[src/rtl/uart_pwm_pkg.sv]
// Shared encodings and constants for the UART-controlled multi-channel PWM block.
package uart_pwm_pkg;

    // Receiver states
    localparam logic [1:0] RX_IDLE  = 2'd0;
    localparam logic [1:0] RX_START = 2'd1;
    localparam logic [1:0] RX_DATA  = 2'd2;
    localparam logic [1:0] RX_STOP  = 2'd3;

    // Frame parser states
    localparam logic P_ADDR = 1'b0;
    localparam logic P_DATA = 1'b1;

    localparam logic [7:0]  BROADCAST_ADDR = 8'hFF;
    localparam int unsigned TIMEOUT_BITS   = 20;

endpackage

[src/rtl/uart_rx_byte.sv]
// 8N1 byte receiver: two-flop synchroniser, mid-bit sampling, framing-error detection.
module uart_rx_byte
    import uart_pwm_pkg::*;
#(
    parameter int unsigned BIT_CNT = 104
) (
    input  logic       CLK,
    input  logic       RST_N,
    input  logic       RX,
    output logic [7:0] data,
    output logic       byte_valid,
    output logic       frame_err
);

    localparam int unsigned CW = $clog2(BIT_CNT + 1);
    localparam logic [CW-1:0] HALF_M1 = CW'(BIT_CNT / 2 - 1);
    localparam logic [CW-1:0] FULL_M1 = CW'(BIT_CNT - 1);

    logic          rx_meta, rx_sync, rx_prev;
    logic [1:0]    state;
    logic [CW-1:0] cnt;
    logic [2:0]    bit_idx;
    logic [7:0]    shreg;

    // Synchronise RX and keep one delayed copy for falling-edge detection
    always_ff @(posedge CLK or negedge RST_N) begin
        if (!RST_N) begin
            rx_meta <= 1'b1;
            rx_sync <= 1'b1;
            rx_prev <= 1'b1;
        end else begin
            rx_meta <= RX;
            rx_sync <= rx_meta;
            rx_prev <= rx_sync;
        end
    end

    // Receive state machine; byte_valid/frame_err are single-cycle strobes
    always_ff @(posedge CLK or negedge RST_N) begin
        if (!RST_N) begin
            state      <= RX_IDLE;
            cnt        <= '0;
            bit_idx    <= 3'd0;
            shreg      <= 8'd0;
            byte_valid <= 1'b0;
            frame_err  <= 1'b0;
        end else begin
            byte_valid <= 1'b0;
            frame_err  <= 1'b0;
            case (state)
                RX_IDLE: begin
                    cnt     <= '0;
                    bit_idx <= 3'd0;
                    // Edge, not level: a line held low after a bad stop bit must not restart
                    if (rx_prev && !rx_sync) state <= RX_START;
                end
                RX_START: begin
                    if (cnt == HALF_M1) begin
                        cnt   <= '0;
                        state <= rx_sync ? RX_IDLE : RX_DATA;
                    end else begin
                        cnt <= cnt + 1'b1;
                    end
                end
                RX_DATA: begin
                    if (cnt == FULL_M1) begin
                        cnt     <= '0;
                        shreg   <= {rx_sync, shreg[7:1]};
                        bit_idx <= bit_idx + 3'd1;
                        if (bit_idx == 3'd7) state <= RX_STOP;
                    end else begin
                        cnt <= cnt + 1'b1;
                    end
                end
                default: begin
                    if (cnt == FULL_M1) begin
                        cnt   <= '0;
                        state <= RX_IDLE;
                        if (rx_sync) byte_valid <= 1'b1;
                        else         frame_err  <= 1'b1;
                    end else begin
                        cnt <= cnt + 1'b1;
                    end
                end
            endcase
        end
    end

    assign data = shreg;

endmodule

[src/rtl/uart_pwm_multi.sv]
// UART-controlled multi-channel PWM: two-byte frames (address, duty) set per-channel duty.
// Optional build macro UART_PWM_FADE_EN: active duty ramps by 1 per period toward target.
module uart_pwm_multi
    import uart_pwm_pkg::*;
#(
    parameter int unsigned CLK_FREQ  = 12_000_000,
    parameter int unsigned BAUD_RATE = 115200,
    parameter int unsigned PWM_FREQ  = 1000,
    parameter int unsigned NUM_CH    = 4
) (
    input  logic              CLK,
    input  logic              RST_N,
    input  logic              RX,
    output logic [NUM_CH-1:0] LED,
    output logic              ERR
);

    localparam int unsigned BIT_CNT    = CLK_FREQ / BAUD_RATE;
    localparam int unsigned PWM_PERIOD = CLK_FREQ / PWM_FREQ;
    localparam int unsigned TMO_CYCLES = TIMEOUT_BITS * BIT_CNT;
    localparam int unsigned PW = $clog2(PWM_PERIOD + 1);
    localparam int unsigned AW = $clog2(PWM_PERIOD + 256);
    localparam int unsigned TW = $clog2(TMO_CYCLES + 1);

    logic [7:0]  rx_data;
    logic        rx_valid, rx_ferr;

    logic        pstate;
    logic [7:0]  addr_q;
    logic [TW-1:0] tmo_q;
    logic [7:0]  target_q [NUM_CH];
    logic [7:0]  active_q [NUM_CH];

    logic [PW-1:0] pcnt_q;
    logic [AW-1:0] acc_q, acc_sum;
    logic [7:0]    slot_q;
    logic          wrap;
    logic [NUM_CH-1:0] led_d;

    uart_rx_byte #(
        .BIT_CNT (BIT_CNT)
    ) u_rx (
        .CLK        (CLK),
        .RST_N      (RST_N),
        .RX         (RX),
        .data       (rx_data),
        .byte_valid (rx_valid),
        .frame_err  (rx_ferr)
    );

    // Frame parser: address byte then value byte, with a timeout that drops a stale address
    always_ff @(posedge CLK or negedge RST_N) begin
        if (!RST_N) begin
            pstate <= P_ADDR;
            addr_q <= 8'd0;
            tmo_q  <= '0;
            ERR    <= 1'b0;
            for (int i = 0; i < NUM_CH; i++) target_q[i] <= 8'd0;
        end else begin
            ERR <= rx_ferr;
            case (pstate)
                P_ADDR: begin
                    tmo_q <= '0;
                    if (rx_valid) begin
                        addr_q <= rx_data;
                        pstate <= P_DATA;
                    end
                end
                default: begin
                    if (rx_valid) begin
                        pstate <= P_ADDR;
                        if (addr_q == BROADCAST_ADDR) begin
                            for (int i = 0; i < NUM_CH; i++) target_q[i] <= rx_data;
                        end else if (addr_q < 8'(NUM_CH)) begin
                            for (int i = 0; i < NUM_CH; i++)
                                if (addr_q == 8'(i)) target_q[i] <= rx_data;
                        end else begin
                            ERR <= 1'b1;
                        end
                    end else if (tmo_q == TW'(TMO_CYCLES - 1)) begin
                        pstate <= P_ADDR;
                    end else begin
                        tmo_q <= tmo_q + 1'b1;
                    end
                end
            endcase
        end
    end

    assign wrap = (pcnt_q == PW'(PWM_PERIOD - 1));

    // acc_q tracks (pcnt*256) mod PWM_PERIOD so slot_q == floor(pcnt*256/PWM_PERIOD)
    always_comb acc_sum = acc_q + AW'(256);

    // Shared period counter and 0..255 slot index
    always_ff @(posedge CLK or negedge RST_N) begin
        if (!RST_N) begin
            pcnt_q <= '0;
            acc_q  <= '0;
            slot_q <= 8'd0;
        end else if (wrap) begin
            pcnt_q <= '0;
            acc_q  <= '0;
            slot_q <= 8'd0;
        end else begin
            pcnt_q <= pcnt_q + 1'b1;
            if (acc_sum >= AW'(PWM_PERIOD)) begin
                acc_q  <= acc_sum - AW'(PWM_PERIOD);
                slot_q <= slot_q + 8'd1;
            end else begin
                acc_q <= acc_sum;
            end
        end
    end

    // Active duty only changes on the wrap cycle so no period is cut short
    always_ff @(posedge CLK or negedge RST_N) begin
        if (!RST_N) begin
            for (int i = 0; i < NUM_CH; i++) active_q[i] <= 8'd0;
        end else if (wrap) begin
            for (int i = 0; i < NUM_CH; i++) begin
`ifdef UART_PWM_FADE_EN
                if (active_q[i] < target_q[i])      active_q[i] <= active_q[i] + 8'd1;
                else if (active_q[i] > target_q[i]) active_q[i] <= active_q[i] - 8'd1;
`else
                active_q[i] <= target_q[i];
`endif
            end
        end
    end

    // Duty 255 is forced fully on; the slot compare alone would drop the last slot
    always_comb begin
        led_d = '0;
        for (int i = 0; i < NUM_CH; i++)
            led_d[i] = (active_q[i] == 8'hFF) || (slot_q < active_q[i]);
    end

    // Registered LED outputs
    always_ff @(posedge CLK or negedge RST_N) begin
        if (!RST_N) LED <= '0;
        else        LED <= led_d;
    end

endmodule

[config.mk]
export PLATFORM = asap7
export DESIGN_NAME = uart_pwm_multi
export DESIGN_NICKNAME = d
export VERILOG_FILES = /design/src/rtl/uart_pwm_pkg.sv /design/src/rtl/uart_rx_byte.sv /design/src/rtl/uart_pwm_multi.sv
export SDC_FILE = /design/constraint.sdc
export NUM_CORES = 1
export LEC_CHECK = 0
export BUFFER_PORTS_ARGS = -buffer_cell BUFx4_ASAP7_75t_R
export CORE_UTILIZATION = 35
export CORNER = BC
export CTS_CLUSTER_DIAMETER = 25
export DETAILED_ROUTE_END_ITERATION = 8
export PLACE_DENSITY_LB_ADDON = 0.15
export SLEW_MARGIN = 20
export SYNTH_ARGS = -nofsm -noshare
export SYNTH_HDL_FRONTEND = slang
export SYNTH_SLANG_ARGS = --single-unit
[constraint.sdc]
# times in ps, capacitances in fF
create_clock -name CLK -period 530 [get_ports CLK]
set_input_delay 106 -clock CLK [delete_from_list [all_inputs] [get_ports CLK]]
set_output_delay 106 -clock CLK [all_outputs]
set_load 2 [all_outputs]
==> impl_metrics.py, run 1 <==
metrics = {
    "critical_path": {
        "worstPathMaxFanout": 45,
        "rr_worst_depth": 3,
        "crit_required_ps": 585,
        "endpoint_kind": "flip-flop",
        "crit_top_cell": "OR5x1",
        "cp.arrival_ps": 363,
        "crit_type": "reg2reg",
        "r2r_slack_ps": 222,
        "max_stage_delay_ps": 115,
        "start_kind": "flip-flop",
        "slowest_stage": "OR5x1",
        "r2r_start": "pcnt_q[0]",
        "crit_chain": "OR5x1, OR5x1, OA211x2",
        "r2r-end": "slot_q[3]",
    },
    "clock_network": {
        "cts_max_level": 4,
        "clk_pin_slew_worst_paths_ps": 15,
        "clock-sinks": 146,
        "cts_hold_buf": 0,
        "clk_path_buf_depth": 2,
        "root_buffer": "BUFx4",
        "cts_setup_buffers": 0,
        "cts_resized": 0,
        "cts_buffers": 17,
        "clock_latency_ps": 64,
        "cts_tree": "built",
    },
    "drt": {
        "postRouteAntennaNets": 0,
        "drt_pass1_iterations": 3,
        "vias": 6336,
        "wirelength_um": 1800,
        "drcViolationCount": 0,
        "drtIter0Drc": 145,
        "wl_per_cell_um": 1.91,
        "vias_per_cell": 6.75,
    },
    "timing": {
        "setup_tns_ps": 0,
        "hold_slack_ps": 31.9,
        "skew_ps": 5.13,
        "min_period_ps": 308,
        "period_share_pct": 58.2,
        "setup_slack_ps": 222,
        "finalHoldViolCount": 0,
        "rsz0062_at_grt": "no",
        "worst_pin_slew_ps": 234,
        "slew_headroom_pct": 27.0,
        "drv_slew": 0,
        "fmax_mhz": 3240,
        "setup_violations": 0,
    },
    "worst_hold_path": {
        "worst_hold_path_type": "reg2reg",
        "whs_endpoint": "u_rx.rx_sync",
        "min-delay-start": "u_rx.rx_meta",
        "holdPathStages": 1,
    },
    "die": {
        "die_area_um2": 372,
        "num_rows": 63,
        "die_h_um": 19.3,
        "initial_core_util_pct": 35.7,
        "core_um2": 293,
        "io-pin-count": 8,
        "chipWidth_um": 19.3,
    },
    "layout": {
        "antenna_cells": 0,
        "num-nets-final": 802,
        "drive_gt1_share_pct": 25.9,
        "fill_cells": 1415,
        "regArea_um2": 55.3,
        "syn_to_final_growth_pct": 13.7,
        "multi_input_area_um2": 45.0,
    },
    "synthesis": {
        "netlist_instances": 652,
        "ys_types": 34,
        "avgSynthCellArea_um2": 0.160,
        "synth_area_um2": 105,
        "yosysWarningCount": 1,
        "synth_seq_cells": 146,
        "seq_area_frac_synth_pct": 52.9,
    },
    "global_route": {
        "grt_pass1_wl_um": 2970,
        "grt_pass1_vias": 5858,
        "grt_util_all_layers_pct": 6.24,
        "overflow": 0,
        "grt_max_degree": 95,
    },
    "pwr": {
        "power_leakage_uw": 0.0572,
        "power_density_nw_per_um2": 6120,
        "ir_drop_uv": 2780,
    },
    "placed_design": {
        "portBuffers": 7,
        "place_congestion": 0.518,
        "pre_cts_slack_ps": 223,
        "hpwlAfterDp_um": 1210,
    },
    "flow_run": {
        "cap_violations": 0,
    },
    "outcome": {
        "status": "complete, no violations",
    },
}
[stage by stage]
| stage | std cells | cell area (µm²) | total power, µW | utilization [%] |
|---|---|---|---|---|
| after floorplan | 797 | 111 | 324 | - |
| after global placement | 906 | 114 | 335 | 38.8 |
| after detailed placement | 906 | 114 | 336 | 38.8 |
| after CTS | 938 | 119 | 736 | 40.6 |
| after global routing | 938 | 119 | 752 | 40.6 |
| final | 938 | 119 | 728 | 40.6 |
[worst max path at each step]
| stage | start | end | slack, ps | cells past startpoint |
|---|---|---|---|---|
| 4_1_cts | pcnt_q[0] | slot_q[3] | 219 | 3 |
| 6_report | pcnt_q[0] | slot_q[3] | 222 | 3 |
| 2_1_floorplan | pcnt_q[0] | pcnt_q[13] | 292 | 7 |
| 3_3_place_gp | pcnt_q[0] | slot_q[3] | 225 | 3 |
| 3_5_place_dp | pcnt_q[0] | slot_q[3] | 223 | 3 |
| 5_1_grt | pcnt_q[0] | slot_q[3] | 210 | 3 |
[cell usage in the layout (no fill, tap or decap), types with 3 or more instances in the layout]
cell,instances
TIEHIx1,146
OA21x2,22
XNOR2x2,10
BUFx4,8
XOR2x2,11
OR2x2,6
OR3x1,19
AO22x1,3
AOI22x1,6
OAI21x1,22
OR4x1,20
AND2x2,90
OA222x2,4
AOI21x1,77
INVx1,52
DFFASRHQNx1,146
AND3x1,35
OA211x2,12
OR5x1,13
AO21x1,16
INVx5,7
NOR2x1,18
OAI22x1,4
MAJx2,8
BUFx10,16
NAND2x1,20
[worst max-delay path: cells and delay by family, from the launching register on]
family | cells | cell delay [ps]
AND/OR/NAND/NOR | 2 | 171
flip-flops | 1 | 54
AO/OA/AOI/OAI | 1 | 70
[cells in the mapped netlist]
library cell,number,area (µm²)
DFFASRHQNx1,146,55.3
AND2x2,90,7.87
AOI21x1,77,8.98
INVx1,52,2.27
AND3x1,35,3.06
BUFx2,25,1.82
OA21x2,22,2.25
OAI21x1,22,2.57
NAND2x1,20,1.75
OR4x1,20,2.04
OR3x1,19,1.66
NOR2x1,18,1.57
AO21x1,16,1.40
OR5x1,13,1.52
OA211x2,12,1.40
XOR2x2,11,1.76
XNOR2x2,10,1.60
MAJx2,8,1.05
AOI22x1,6,0.875
OR2x2,6,0.525
OA222x2,4,0.700
OAI22x1,4,0.583
AO22x1,3,0.394
AO221x1,2,0.292
OR3x4,2,0.262
AND4x1,1,0.102
AND5x1,1,0.117
AO21x2,1,0.102
BUFx6f,1,0.146
NOR3x1,1,0.160
OR2x6,1,0.175
OR3x2,1,0.102
OR4x2,1,0.117
TIEHIx1,1,0.0437
[layout make-up]
type,count,area share (%)
Clock buffer,20,3.19
Clock inverter,12,1.34
Inverter,52,1.91
Multi-Input combinational cell,427,37.8
Sequential cell,146,46.5
Tap cell,126,3.09
Tie cell,146,5.37
Timing Repair Buffer,9,0.796
[routing by layer]
metal  vias up  GRT usage (%)  wire length (µm)
M1        2398              -                 -
M7           -              0                 0
M4          23           1.73                87
M6           0              0                 0
M2        3713           14.7               760
M5           0           1.37                22
M3         202           12.7               926
[sequential cells by signal (all words and copies together), names as in the netlist, 2 cells and up]
name,cells
target_q,32
acc_q,9
pcnt_q,14
tmo_q,12
u_rx.bit_idx,3
LED,4
addr_q,8
u_rx.cnt,7
u_rx.data,8
slot_q,8
active_q,32
u_rx.state,2
[logic make-up (layout without fill, tap and decap cells)]
family,after synthesis,count (layout),share of synthesized area (%)
flip-flops,146,146,52.9
other,1,146,0.0418
buffers and inverters,78,93,4.06
AO/OA/AOI/OAI,169,169,18.7
adder cells (fa/ha/maj),8,8,1.00
XOR/XNOR,21,21,3.22
AND/OR/NAND/NOR,229,229,20.1
[report_power, final]
group / leakage, µW / internal, µW / switching [µW]
logic: 0.0378 / 24.6 / 36.5
registers: 0.0149 / 253 / 16.1
clock network: 0.00448 / 214 / 185
total: 0.0572 / 491 / 237
No activity file was read; power rests on OpenSTA's default activity.
==> run 2: changes to the inputs <==
Clock period 530 ps to 280 ps, I/O delays scaled along.
==> run 2 against run 1 <==
Combinational power up 95%. Register-to-register slack worse by 180 ps. Utilization up 0.27 points. Cell area up 0.66%. Cell count up 1.1%. Count of clock-buffer cells in the layout up 4. Sequential cell count unchanged. Clock skew up 1.3 ps. Non-clock buffer count up 11. Sequential share of layout area down 0.31 points. Critical path type unchanged. Highest routed layer unchanged.
==> impl_metrics.py, run 2 (synthesis gave the netlist of run 1 again) <==
metrics = {
    "clock_network": {
        "cts_buffers": 17,
        "root_buffer": "BUFx4",
        "cts_max_level": 4,
        "clk_path_buf_depth": 2,
        "clock_latency_ps": 66,
        "clock-sinks": 146,
        "clk_pin_slew_worst_paths_ps": 12,
        "cts_tree": "built",
    },
    "critical_path": {
        "r2r_slack_ps": 39,
        "crit_required_ps": 330,
        "cpLargestDelayFamily": "simple AND/OR/NAND/NOR gates",
        "endpoint_kind": "flip-flop",
        "r2r-end": "u_rx.state[0]",
        "cp.arrival_ps": 291,
        "start_kind": "flip-flop",
        "critPathLaunch": "u_rx.cnt[0]",
        "rr_worst_depth": 6,
        "crit_chain": "OR3x1, OR5x1, OR5x1, OA211x2, INVx1, OA21x2",
        "slowest_stage": "DFFASRHQNx1",
        "worstPathMaxFanout": 8,
        "crit_top_cell": "OR5x1",
        "crit_type": "reg2reg",
        "max_stage_delay_ps": 54,
        "r2r_start": "u_rx.cnt[0]",
        "crit_buf_inv": 1,
    },
    "placed_design": {
        "portBuffers": 7,
        "hpwlAfterDp_um": 1270,
        "dpl.cell_count": 916,
        "place_congestion": 0.532,
        "pre_cts_slack_ps": 43.7,
        "place_area_um2": 115,
    },
    "drt": {
        "postRouteAntennaNets": 0,
        "wirelength_um": 1800,
        "vias": 6343,
        "vias_per_cell": 6.69,
        "drcViolationCount": 0,
        "wl_per_cell_um": 1.89,
        "drt_pass1_iterations": 2,
        "drtIter0Drc": 163,
    },
    "timing": {
        "setup_tns_ps": 0,
        "drv_slew": 0,
        "setup_violations": 0,
        "fmax_mhz": 4150,
        "finalHoldViolCount": 0,
        "slew_headroom_pct": 49.6,
        "period_share_pct": 86.1,
        "hold_slack_ps": 1.47,
        "rsz0062_at_grt": "no",
        "skew_ps": 6.45,
        "setup_slack_ps": 38.9,
        "worst_pin_slew_ps": 161,
        "min_period_ps": 241,
    },
    "outcome": {
        "status": "complete, no violations",
    },
    "layout": {
        "drive_gt1_share_pct": 26.8,
        "finalNonFillerCells": 948,
        "design_area_um2": 120,
        "antenna_cells": 0,
        "syn_to_final_growth_pct": 14.5,
        "num-nets-final": 813,
        "biggestRegsByFlops": "active_q (32), target_q (32), pcnt_q (14)",
        "fill_cells": 1446,
        "final_cell_mix": "DFFASRHQNx1, TIEHIx1, AND2x2, AOI21x1, INVx1",
    },
    "die": {
        "num_rows": 63,
        "chipWidth_um": 19.3,
        "core_um2": 293,
        "die_area_um2": 372,
        "io-pin-count": 8,
        "initial_core_util_pct": 35.7,
        "die_h_um": 19.3,
    },
    "flow_run": {
        "cap_violations": 0,
    },
    "pwr": {
        "ir_drop_uv": 4870,
        "power_leakage_uw": 0.0588,
        "power_density_nw_per_um2": 11700,
    },
    "global_route": {
        "grt_pass1_vias": 5881,
        "grt_util_all_layers_pct": 6.27,
        "overflow": 0,
        "grt_pass1_wl_um": 2990,
        "grt_max_degree": 56,
    },
    "worst_hold_path": {
        "worst_hold_path_type": "in2async",
    },
}
[run 2: changes by cell type in the layout (fill, tap and decap cells not counted)]
cell,previous run,this run
BUFx6f,1,2
BUFx8,2,4
CKINVDCx5p33,2,0
INVx3,2,5
BUFx12,0,2
BUFx2,1,2
INVx5,7,1
BUFx3,1,10
[run 2: per-stage QoR]
step,util [%],power [µW]
floorplan,-,614
global placement,39.1,635
detailed placement,39.1,637
CTS,40.9,1420
global route,40.9,1450
finish,40.9,1410
[run 2: worst register-to-register path: stages (launching register included)]
cell and delay (ps):
DFFASRHQNx1 54, OR3x1 41, OR5x1 48, OR5x1 35
OA211x2 26, INVx1 7, OA21x2 15
[run 2: area by class of cell]
cell class / instances / area [µm²] / area share, %
sequential: 146 / 55.3 / 46.2
multi-input combinational: 427 / 45.0 / 37.6
tie: 146 / 6.39 / 5.33
clock buffer: 24 / 4.61 / 3.85
tap: 126 / 3.67 / 3.07
inverter: 52 / 2.27 / 1.90
timing repair buffer: 20 / 1.95 / 1.63
clock inverter: 7 / 0.554 / 0.463
[run 2: routing by layer]
| metal | wire, µm | vias up | global-route usage (%) |
|---|---|---|---|
| M7 | 0 | - | 0 |
| M3 | 947 | 162 | 13.1 |
| M2 | 758 | 3751 | 14.5 |
| M4 | 73 | 11 | 1.90 |
| M5 | 16 | 0 | 1.10 |
| M1 | - | 2419 | - |
| M6 | 0 | 0 | 0 |
[run 2: worst max-delay path by stage]
stage                    end  slack [ps]  depth (start not counted)
2_1_floorplan     pcnt_q[13]          42                          7
3_3_place_gp   u_rx.state[0]          46                          6
3_5_place_dp   u_rx.state[0]          44                          6
4_1_cts        u_rx.state[0]          40                          6
5_1_grt        u_rx.state[0]          33                          6
6_report       u_rx.state[0]          39                          6
[run 2: report_power, final]
part,internal [µW],switching (µW)
clock network,467,312
registers,479,30.0
logic,47.9,71.0
[run 2: what timing repair did]
item / 4_1_cts / 5_1_grt
setup buffers: 0 / 0
hold buffers: 1 / 0
endpoints found under the hold margin: 1 / 0
resized for setup: 0 / 0
==> run 3: changes to the inputs <==
Settings changed: GPL_TIMING_DRIVEN set to 0.
==> run 3 against run 2 <==
Critical path depth rose by 1. Global-route usage rose by 0.093 points. Fmax fell by 3.5%. Via count rose by 1.2%. Cell count rose by 1.8%. Highest routed layer unchanged. Largest cell class unchanged. Sequential cell count did not move. Clock skew fell by 1.4 ps. Worst setup slack got worse by 8.8 ps. Total power fell by 0.21%. Critical path type unchanged. Non-clock buffer count rose by 16. Utilization rose by 0.69 points. Count of clock-buffer cells in the layout fell by 4.
==> impl_metrics.py, run 3 (synthesis gave the netlist of run 1 again) <==
metrics = {
    "outcome": {
        "status": "complete, no violations",
    },
    "critical_path": {
        "crit_type": "reg2reg",
        "max_stage_delay_ps": 55,
        "start_kind": "flip-flop",
        "cp.arrival_ps": 308,
        "endpoint_kind": "flip-flop",
        "worstPathMaxFanout": 8,
        "crit_buf_inv": 1,
        "crit_required_ps": 338,
        "crit_chain": "OR5x1, BUFx6f, OR4x2, OR3x2, OR2x6, OA211x2, AO21x2",
        "cpLargestDelayFamily": "simple AND/OR/NAND/NOR gates",
        "r2r_slack_ps": 30,
        "slowest_stage": "DFFASRHQNx1",
    },
    "layout": {
        "drive_gt1_share_pct": 28.2,
        "biggestRegsByFlops": "active_q (32), target_q (32), pcnt_q (14)",
        "final_cell_mix": "DFFASRHQNx1, TIEHIx1, AND2x2, AOI21x1, INVx1",
        "multi_input_area_um2": 45.0,
        "fill_cells": 1399,
        "regArea_um2": 55.3,
        "syn_to_final_growth_pct": 16.4,
        "antenna_cells": 0,
        "num-nets-final": 829,
    },
    "global_route": {
        "grt_pass1_vias": 5951,
        "grt_pass1_wl_um": 3000,
        "grt_util_all_layers_pct": 6.36,
        "gr-usage-m2_pct": 14.3,
        "grt_max_degree": 59,
        "use_m3_pct": 13.3,
        "gr-usage-m4_pct": 1.94,
        "overflow": 0,
        "grt-busiest-layer": "M2",
    },
    "placed_design": {
        "place_congestion": 0.520,
        "hpwlAfterDp_um": 1300,
        "portBuffers": 7,
        "pre_cts_slack_ps": 34.6,
    },
    "drt": {
        "postRouteAntennaNets": 0,
        "wirelength_um": 1820,
        "drt_pass1_iterations": 3,
        "drtIter0Drc": 159,
        "vias": 6420,
        "vias_per_cell": 6.65,
        "wl_per_cell_um": 1.89,
        "drcViolationCount": 0,
    },
    "pwr": {
        "power.switching_uw": 448,
        "power_density_nw_per_um2": 11500,
        "pwr-share-comb_pct": 9.9,
        "clock_power_share_pct": 54.9,
        "p_seq_share_pct": 35.2,
        "report.power.total_uw": 1400,
        "power_leakage_uw": 0.0603,
        "sw_frac_of_total_pct": 31.9,
        "p_int_uw": 956,
        "ir_drop_uv": 4490,
    },
    "timing": {
        "finalHoldViolCount": 0,
        "setup_violations": 0,
        "min_period_ps": 250,
        "skew_ps": 5.01,
        "setup_slack_ps": 30.1,
        "setup_tns_ps": 0,
        "rsz0062_at_grt": "no",
        "slew_headroom_pct": 68.5,
        "fmax_mhz": 4000,
        "drv_slew": 0,
        "period_share_pct": 89.2,
        "worst_pin_slew_ps": 101,
        "hold_slack_ps": 5.12,
    },
    "worst_hold_path": {
        "worst_hold_path_type": "in2reg",
    },
    "clock_network": {
        "clk_path_buf_depth": 2,
        "clock-sinks": 146,
        "clock_latency_ps": 65,
        "cts_max_level": 4,
        "clk_pin_slew_worst_paths_ps": 15,
        "cts_resized": 0,
        "cts_buffers": 17,
        "cts_setup_buffers": 0,
        "cts_tree": "built",
        "root_buffer": "BUFx4",
    },
    "die": {
        "chipWidth_um": 19.3,
        "die_h_um": 19.3,
        "io-pin-count": 8,
        "num_rows": 63,
        "core_um2": 293,
        "initial_core_util_pct": 35.7,
        "die_area_um2": 372,
    },
    "flow_run": {
        "cap_violations": 0,
    },
}
run 3: cell types whose count changed in the layout (fill, tap and decap cells not counted), sizes merged:
cell     delta
CKINVDC     +3
INV         +2
BUF        +12
run 3: worst register-to-register path, stage delays in order, from the launching register on:
cell and delay [ps]:
DFFASRHQNx1 55, OR5x1 39, BUFx6f 17, OR4x2 39
OR3x2 32, OR2x6 23, OA211x2 22, AO21x2 18
run 3: metrics by stage:
stage,cells,instance area (µm²),utilization (%)
after detailed placement,932,116,39.6
final,965,122,41.6
after global routing,965,122,41.6
after floorplan,797,111,-
after CTS,965,122,41.6
after global placement,930,115,39.4
run 3: layout make-up:
type / instances / area share [%]
tie: 146 / 5.24
clock buffer: 20 / 3.24
sequential: 146 / 45.4
clock inverter: 12 / 1.46
multi-input combinational: 427 / 36.9
inverter: 52 / 1.87
buffer: 26 / 1.62
timing repair buffer: 10 / 1.17
tap: 126 / 3.02
run 3: routing by layer:
metal / vias up / routed length [µm]
M1: 2452 / -
M2: 3765 / 748
M3: 187 / 972
M4: 16 / 81
M5: 0 / 21
M6: 0 / 0
M7: - / 0
run 3: worst paths after layout:
path,start,endpoint,cells past startpoint
min in group asynchronous,RST_N,active_q[29],1
setup / recovery,pcnt_q[0],pcnt_q[13],7
hold / removal,RX,u_rx.rx_meta,2
max in group asynchronous,RST_N,u_rx.rx_meta,2
setup reg to reg,pcnt_q[0],pcnt_q[13],7
hold reg to reg,u_rx.rx_meta,u_rx.rx_sync,1
run 3: power by group through the flow:
stage               sequential (µW)  clock (µW)  combinational (µW)
floorplan                       505           0                 109
global placement                506           0                 133
detailed placement              506           0                 138
CTS                             495         783                 139
global route                    496         809                 148
finish                          495         770                 138
run 3: repair_timing:
action,4_1_cts,5_1_grt
setup endpoints to repair,0,0
hold endpoints to repair,1,0
hold buffers,1,0
